===== config.mk =====
export PLATFORM = ihp-sg13g2
export DESIGN_NAME = switch_rx_port
export DESIGN_NICKNAME = d
export VERILOG_FILES = /design/src/rtl/switch_pkg.sv /design/src/rtl/switch_rx_port_fifo.sv /design/src/rtl/switch_rx_port.sv
export SDC_FILE = /design/constraint.sdc
export NUM_CORES = 1
export LEC_CHECK = 0
export BUFFER_PORTS_ARGS = -buffer_cell sg13g2_buf_2
export CORE_MARGIN = 25
export CORE_UTILIZATION = 45
export DETAILED_ROUTE_END_ITERATION = 10
export PLACE_DENSITY_LB_ADDON = 0.08
export SLEW_MARGIN = 30
export SYNTH_ARGS = -nofsm -noshare
export SYNTH_HDL_FRONTEND = slang
export SYNTH_SLANG_ARGS = --single-unit

===== constraint.sdc =====
create_clock -name clk -period 3.9 [get_ports clk]
set_clock_uncertainty 0.1 [all_clocks]
set_input_delay 0.195 -clock clk [delete_from_list [all_inputs] [get_ports clk]]
set_output_delay 0.195 -clock clk [all_outputs]
set_load 0.02 [all_outputs]

===== src/rtl/switch_pkg.sv =====
// Shared frame-link definitions: frame geometry, field positions,
// delimiter, broadcast address and receiver FSM encoding.
package switch_pkg;

  localparam int DEPTH      = 16;
  localparam int ADDR_WIDTH = 4;
  localparam int SFD_WIDTH  = 4;

  localparam logic [SFD_WIDTH-1:0] SFD = 4'b0101;

  localparam int DST_MSB     = DEPTH - SFD_WIDTH - 1;
  localparam int DST_LSB     = DST_MSB - ADDR_WIDTH + 1;
  localparam int SRC_MSB     = DST_LSB - 1;
  localparam int SRC_LSB     = SRC_MSB - ADDR_WIDTH + 1;
  localparam int PAYLOAD_MSB = SRC_LSB - 1;

  localparam logic [ADDR_WIDTH-1:0] BROADCAST_ADDR = '1;

  typedef enum logic [1:0] {
    RX_IDLE,
    RX_SHIFT,
    RX_CHECK
  } rx_state_t;

  function automatic logic sfd_ok(
    input logic [DEPTH-1:0] f
  );
    return f[DEPTH-1 -: SFD_WIDTH] == SFD;
  endfunction

endpackage


===== src/rtl/switch_rx_port_fifo.sv =====
// Frame FIFO: push/pop with count; room reports whether a push lands.
// Ports: clk, rst, push, din, pop -> head, empty, room, count.
module frame_fifo #(
  parameter  int WIDTH   = 16,
  parameter  int ENTRIES = 4,
  localparam int AW      = $clog2(ENTRIES)
) (
  input  logic             clk,
  input  logic             rst,
  input  logic             push,
  input  logic [WIDTH-1:0] din,
  input  logic             pop,
  output logic [WIDTH-1:0] head,
  output logic             empty,
  output logic             room,
  output logic [AW:0]      count
);

  logic [WIDTH-1:0] mem [ENTRIES];
  logic [AW-1:0]    wptr;
  logic [AW-1:0]    rptr;
  logic             full;
  logic             do_push;
  logic             do_pop;

  assign empty   = count == '0;
  assign full    = count == (AW+1)'(ENTRIES);
  assign do_pop  = pop && !empty;
  // A pop in the same cycle frees the slot a full FIFO lacks.
  assign room    = !full || do_pop;
  assign do_push = push && room;
  assign head    = empty ? '0 : mem[rptr];

  always_ff @(posedge clk or posedge rst) begin
    if (rst) begin
      wptr  <= '0;
      rptr  <= '0;
      count <= '0;
    end else begin
      if (do_push)
        wptr <= wptr + 1'b1;
      if (do_pop)
        rptr <= rptr + 1'b1;
      if (do_push && !do_pop)
        count <= count + 1'b1;
      else if (do_pop && !do_push)
        count <= count - 1'b1;
    end
  end

  always_ff @(posedge clk) begin
    if (do_push)
      mem[wptr] <= din;
  end

endmodule


===== src/rtl/switch_rx_port.sv =====
// Switch ingress receiver: deserializes frames, checks SFD, queues them.
// Ports: clk, rst, rx_bit in; out_* handshake, drop pulses, fifo_count.
module switch_rx_port
  import switch_pkg::*;
#(
  parameter  int FIFO_DEPTH = 4,
  localparam int CW         = $clog2(FIFO_DEPTH) + 1
) (
  input  logic                  clk,
  input  logic                  rst,
  input  logic                  rx_bit,
  output logic [DEPTH-1:0]      out_frame,
  output logic [ADDR_WIDTH-1:0] out_dst,
  output logic [ADDR_WIDTH-1:0] out_src,
  output logic                  out_valid,
  input  logic                  out_ready,
  output logic                  drop_sfd,
  output logic                  drop_full,
  output logic [CW-1:0]         fifo_count
);

  localparam int BW = $clog2(DEPTH);

  rx_state_t        state;
  logic             rx_bit_d1;
  logic [DEPTH-1:0] shreg;
  logic [BW-1:0]    bit_cnt;
  logic             start;
  logic             sfd_good;
  logic             push;
  logic             pop;
  logic             room;
  logic             empty;

  assign start    = rx_bit_d1 && !rx_bit;
  assign sfd_good = sfd_ok(shreg);
  assign push     = (state == RX_CHECK) && sfd_good;
  assign pop      = out_valid && out_ready;

  frame_fifo #(
    .WIDTH   (DEPTH),
    .ENTRIES (FIFO_DEPTH)
  ) u_fifo (
    .clk   (clk),
    .rst   (rst),
    .push  (push),
    .din   (shreg),
    .pop   (pop),
    .head  (out_frame),
    .empty (empty),
    .room  (room),
    .count (fifo_count)
  );

  assign out_valid = !empty;
  assign out_dst   = out_frame[DST_MSB:DST_LSB];
  assign out_src   = out_frame[SRC_MSB:SRC_LSB];

  always_ff @(posedge clk or posedge rst) begin
    if (rst) begin
      state     <= RX_IDLE;
      rx_bit_d1 <= 1'b1;
      shreg     <= '0;
      bit_cnt   <= '0;
      drop_sfd  <= 1'b0;
      drop_full <= 1'b0;
    end else begin
      rx_bit_d1 <= rx_bit;
      drop_sfd  <= 1'b0;
      drop_full <= 1'b0;
      unique case (state)
        RX_IDLE: begin
          if (start) begin
            shreg   <= {shreg[DEPTH-2:0], rx_bit};
            bit_cnt <= BW'(DEPTH - 1);
            state   <= RX_SHIFT;
          end
        end
        RX_SHIFT: begin
          shreg   <= {shreg[DEPTH-2:0], rx_bit};
          bit_cnt <= bit_cnt - 1'b1;
          if (bit_cnt == BW'(1))
            state <= RX_CHECK;
        end
        RX_CHECK: begin
          // rx_bit carries the guard bit here and is not looked at.
          drop_sfd  <= !sfd_good;
          drop_full <= sfd_good && !room;
          state     <= RX_IDLE;
        end
        default: state <= RX_IDLE;
      endcase
    end
  end

endmodule


## Word level (Yosys, flattened, before mapping)

Memories as Yosys holds them, arrays and structs flattened.
Cells that the tools add are included.

| word-level totals | value |
|---|---|
| flip-flop bits (word level) | 32 |
| bits in writable memories | 64 |
| bits of input ports | 4 |
| output and inout bits | 30 |
| logic and storage cells | 58 |
| memories | 1 |

| cells by class | value |
|---|---|
| $add $sub $neg | 5 |
| eq/ne operators | 7 |
| mux-type cells | 14 |
| reductions and logical operators | 22 |

Memories:

| memory | depth | width | read ports | clocked after Yosys merged registers in | wr ports | line | RTL |
|---|---|---|---|---|---|---|---|
| u_fifo.mem | 4 | 16 | 1 | 0 | 1 | switch_rx_port_fifo.sv:19 | `logic [WIDTH-1:0] mem [ENTRIES];` |

Operators with widths:

| operator | number |
|---|---|
| 2-to-1 mux 16 bit | 2 |
| one-hot mux 16 bit (2 select lines) | 1 |
| logical AND 1 bit | 8 |
| one-hot mux 4 bit (2 select lines) | 1 |
| logical NOT 1 bit | 7 |
| 2-to-1 mux 3 bit | 2 |
| adder 2 x 1 -> 2 bit (second input constant) | 2 |
| equality test 4 x 1 -> 1 bit (second input constant) | 1 |
| equality test 4 x 3 -> 1 bit (second input constant) | 1 |
| 2-to-1 mux 1 bit | 4 |
| 2-to-1 mux 2 bit | 2 |
| 2-to-1 mux 4 bit | 1 |
| inequality test 2 bit (second input constant) | 2 |
| one-hot mux 2 bit (2 select lines) | 1 |
| AND reduction 2 bit | 2 |
| nonzero test 2 bit | 2 |
| subtractor 4 x 1 -> 4 bit (second input constant) | 1 |
| adder 3 x 1 -> 3 bit (second input constant) | 1 |
| equality test 3 bit (second input constant) | 1 |
| logical NOT 3 bit | 1 |
| subtractor 3 x 1 -> 3 bit (second input constant) | 1 |
| equality test 2 x 1 -> 1 bit (second input constant) | 1 |
| equality test 2 bit (second input constant) | 1 |
| logical NOT 2 bit | 1 |
| logical OR 1 bit | 1 |

## Depth between registers and ports, before layout

| depth | value |
|---|---|
| depth in word-level cells | 10 |
| depth in mapped cells | 9 |
| depth with buffers taken out | 5 |

## By module

Synthesis repeated with hierarchy kept, for this count alone.

| second synthesis, totals | value |
|---|---|
| cell total of the unflattened synthesis | 309 |
| area total of the unflattened synthesis | 8108.4 µm² |

Modules (own cells, without submodules):

| module | times used | cells each | area an instance (µm²) |
|---|---|---|---|
| frame_fifo | 1 | 222 | 6188.9 |
| switch_rx_port | 1 | 87 | 1919.5 |

## Least setup slack after synthesis

Ideal clock, no wire load.

| path | value |
|---|---|
| path kind | reg-to-output |
| start | reg u_fifo.rptr[0] |
| end | out out_frame[8] |
| data arrival time | 1143 ps |
| slack | 2462 ps |
| stages on the path, launching flop included | 6 |
| path buffers | 3 |
| cell sequence | dfrbpq_1 buf_2 buf_2 mux4_1 nor2b_1 buf_1 |

| between the ends | value |
|---|---|
| longest elaborated chain between the ends | 2 |

RTL lines:

| what | line | RTL |
|---|---|---|
| start, declared | switch_rx_port_fifo.sv:21 | `logic [AW-1:0] rptr;` |
| start signal, assigned | switch_rx_port_fifo.sv:43 | `rptr <= rptr + 1'b1;` |
| memory (4 x 16 bit) | -- |  |
| 2-to-1 mux 16 bit | switch_rx_port_fifo.sv:32 | `assign head = empty ? '0 : mem[rptr];` |
| end, declared | switch_rx_port.sv:12 | `output logic [DEPTH-1:0] out_frame,` |

Every way passes these cells.

## Worst setup path after layout

| path | value |
|---|---|
| start | reg u_fifo.rptr[0] |
| end | out out_src[1] |

| between the ends | value |
|---|---|
| longest elaborated chain between the ends | 2 |

RTL lines:

| what | line | RTL |
|---|---|---|
| memory (4 x 16 bit) | -- |  |
| 2-to-1 mux 16 bit | switch_rx_port_fifo.sv:32 |  |
| end, declared | switch_rx_port.sv:14 | `output logic [ADDR_WIDTH-1:0] out_src,` |

Every way passes these cells.

==> out/results.tsv <==
stage	metric	value	unit
floorplan	Initial Util	0.462	
sta	unrepaired setup endpoints after global routing	false	
sta	setup violators final	0	
route	via count	2393	
clock_network	worst skew pair latency	0.33	ns
sta	final hold violations	0	
setup_path	Worst Setup EP	out_src[1]	
synth	post-synthesis mux area share	0.226	
synth	post-synthesis compound-gate area fraction	0.0222	
placement	dpl cells	403	
synth	Synth Cell Area	0.00774	mm2
clock_network	CTS tree	built	
global_route	total gr overflow	0	
global_route	initial antenna violation count	0	
sta	setup TNS	0	ns
synth	simple-gate share of the synthesized area	0.0911	
clock_network	Max H-tree Level	4	
power_and_ir_drop	Pleak	0.547	uW
synth	Yosys top cell area share	0.607	
placement	IO Port Bufs	33	
global_route	Tot GR Track Use	0.0479	
setup_path	setup slack, reg-to-reg	2.12	ns
setup_path	R2R cell count	7	
setup_path	crit path from	u_fifo.rptr[0]$_DFFE_PP0P_	
sta	WHS	0.0512	ns
route	antenna viol nets, final	0	
synth	Avg Cell Area, Syn	25.1	um2
setup_path	required time of the critical path	3.61	ns
cells_and_area	layout cell share with drive strength beyond 1	0.128	
route	final WL	11100	um
status	failing checks	max-fanout violations	
route	DRT iter0 DRCs	94	
clock_network	CTS clk-pin slew, worst paths	0.04	ns
setup_path	worst r2r dst	u_fifo.mem[3][6]$_DFFE_PP_	
sta	Tmin final	1.81	ns
global_route	vias in the first global route	2670	
floorplan	tapcells inserted	0	
synth	main combinational cell family by area after synthesis	multiplexers	
sta	fin crit share	0.464	
cells_and_area	antenna diode count	0	
synth	cell taking the most area after synthesis	dfrbpq_1	
clock_network	CTS resizes	0	
floorplan	Die H	181	um
setup_path	Worst Path Arrival	1.51	ns
floorplan	Die Area	0.0328	mm2
cells_and_area	most common cell after layout, fill and taps aside	dfrbpq_1	
synth	Synth area leaders	dfrbpq_1 (61%), mux2_1 (15%), mux4_1 (7.9%), nor2b_1 (2.2%), buf_1 (1.3%)	
placement	GP Congestion	0.483	
cells_and_area	fill count	906	
cells_and_area	most frequent cells in the layout	dfrbpq_1 (96), tiehi (64), mux2_1 (63), buf_2 (33), buf_1 (23)	
setup_path	CP Class	flop to primary output	
placement	Detailed Place HPWL	8320	um
run	Max-Cap Viols	0	
global_route	pin count of the biggest net entering global routing	17	
clock_network	Post-CTS Hold Buffers	2	
floorplan	core area	0.0168	mm2
floorplan	io pins	34	
power_and_ir_drop	Peak VDD IR	1780	uV
synth	Seq/Total Area, Yosys	0.607	
sta	Pins Over Slew Limit	0	
status	status	finished with violations	
setup_path	CP Max Fanout	8	
global_route	global-route wire length before repair	17800	um
synth	Post-synth top flop	dfrbpq_1	
synth	synthesized flop and latch total	96	
floorplan	Die Wd	181	um
setup_path	startpoint types	flop	
synth	Syn Inst Count	309	
clock_network	CTS Root Cell	buf_4	
clock_network	post-CTS setup repair buffer count	0	
sta	Max-slew headroom	0.839	
synth	XOR/XNOR Fraction of Synth Area	0.00937	
power_and_ir_drop	P per Cell Area	265	mW/mm2
cells_and_area	non-filler cells in the finished layout	422	
clock_network	deepest clock path buffer count	2	
route	Pre-Repair DR Iteration Count	4	
floorplan	row cnt	34	
setup_path	worst r2r src	state[0]$_DFFE_PP0P_	
cells_and_area	area grow syn2layout	13.8	%
route	wire per inst	26.3	um
synth	yosys warns	1	
clock_network	Clock Sink Count	96	
setup_path	CP endpoint kind	primary output	
sta	worst-margin pin slew	0.402	ns
sta	FMAX	0.553	GHz
cells_and_area	Final nets	428	
worst_hold_path	worst min path class	input port to asynchronous set/reset pin	
route	DR DRC count	0	
sta	max-fanout violation count	1	
clock_network	cts bufs inserted	17	
synth	post-synth cell types	30	
route	drt via density	5.67	
[report_power, final]
part | switching, uW | internal (uW)
Combinational | 85.1 | 125
Clock | 232 | 309
Sequential | 90.4 | 1500
Total | 407 | 1930
[per-layer routing]
layer	wire, um	track usage	vias to the layer above	part of all wire
Metal5	0	0	-	0
Metal4	90	0	0	0.0081
Metal3	5160	0.0792	16	0.47
Metal2	5830	0.117	1042	0.53
Metal1	-	-	1335	-
[sequential cells by signal (all words and copies together) (netlist names)]
name,count
bit_cnt,4
drop_full,1
drop_sfd,1
rx_bit_d1,1
shreg,16
state,2
u_fifo.count,3
u_fifo.mem,64
u_fifo.rptr,2
u_fifo.wptr,2
[synthesized netlist by cell type, types with 4 or more instances]
| cell | number |
|---|---|
| dfrbpq_1 | 96 |
| mux2_1 | 63 |
| nor2b_1 | 19 |
| mux4_1 | 16 |
| buf_1 | 14 |
| nand2_1 | 11 |
| o21ai_1 | 11 |
| inv_1 | 9 |
| and2_1 | 8 |
| nand2b_1 | 8 |
| nor2_1 | 8 |
| nand3_1 | 5 |
| buf_4 | 4 |
| buf_8 | 4 |
| nand3b_1 | 4 |
| xnor2_1 | 4 |
[cell type report]
class                           instances  area [um2]  area share
Multi-Input combinational cell        178        2700       0.307
Inverter                                9        49.0     0.00556
Sequential cell                        96        4700       0.534
Tie cell                               64         464      0.0527
Timing Repair Buffer                   58         499      0.0566
Clock buffer                           17         392      0.0445
[critical path, cell delays in order, from the launching register on]
cell and delay [ns]:
dfrbpq_1 0.28, buf_1 0.38, mux4_1 0.32, nor2b_1 0.09, buf_2 0.11
[worst min path at each step]
stage                           startpoint                          end  slack, ns
3_3_place_gp   u_fifo.mem[1][15]$_DFFE_PP_  u_fifo.mem[1][15]$_DFFE_PP_       0.16
6_report                               rst       bit_cnt[3]$_DFFE_PP0P_       0.05
4_1_cts                                rst       bit_cnt[3]$_DFFE_PP0P_       0.04
2_1_floorplan                       rx_bit          rx_bit_d1$_DFF_PP1_       0.15
3_5_place_dp   u_fifo.mem[2][15]$_DFFE_PP_  u_fifo.mem[2][15]$_DFFE_PP_       0.17
5_1_grt                                rst       bit_cnt[3]$_DFFE_PP0P_       0.06
[metrics by stage]
stage	total power (uW)	setup WS (ns)	area, um2	util
2_1_floorplan	1750	2.46	8200	-
6_report	2340	2.09	8810	0.525
3_3_place_gp	1810	2.15	8390	0.500
3_5_place_dp	1820	2.11	8390	0.500
4_1_cts	2360	2.04	8810	0.525
5_1_grt	2430	1.95	8810	0.525
[kinds of logic (layout without fill, tap and decap cells)]
| group | after synthesis | in the layout |
|---|---|---|
| other cells | 1 | 64 |
| mux | 79 | 79 |
| compound gates | 18 | 18 |
| flops | 96 | 96 |
| xor+xnor | 5 | 5 |
| simple gates | 76 | 76 |
| buf+inv | 34 | 84 |
Power figures use the tool's default switching activity.
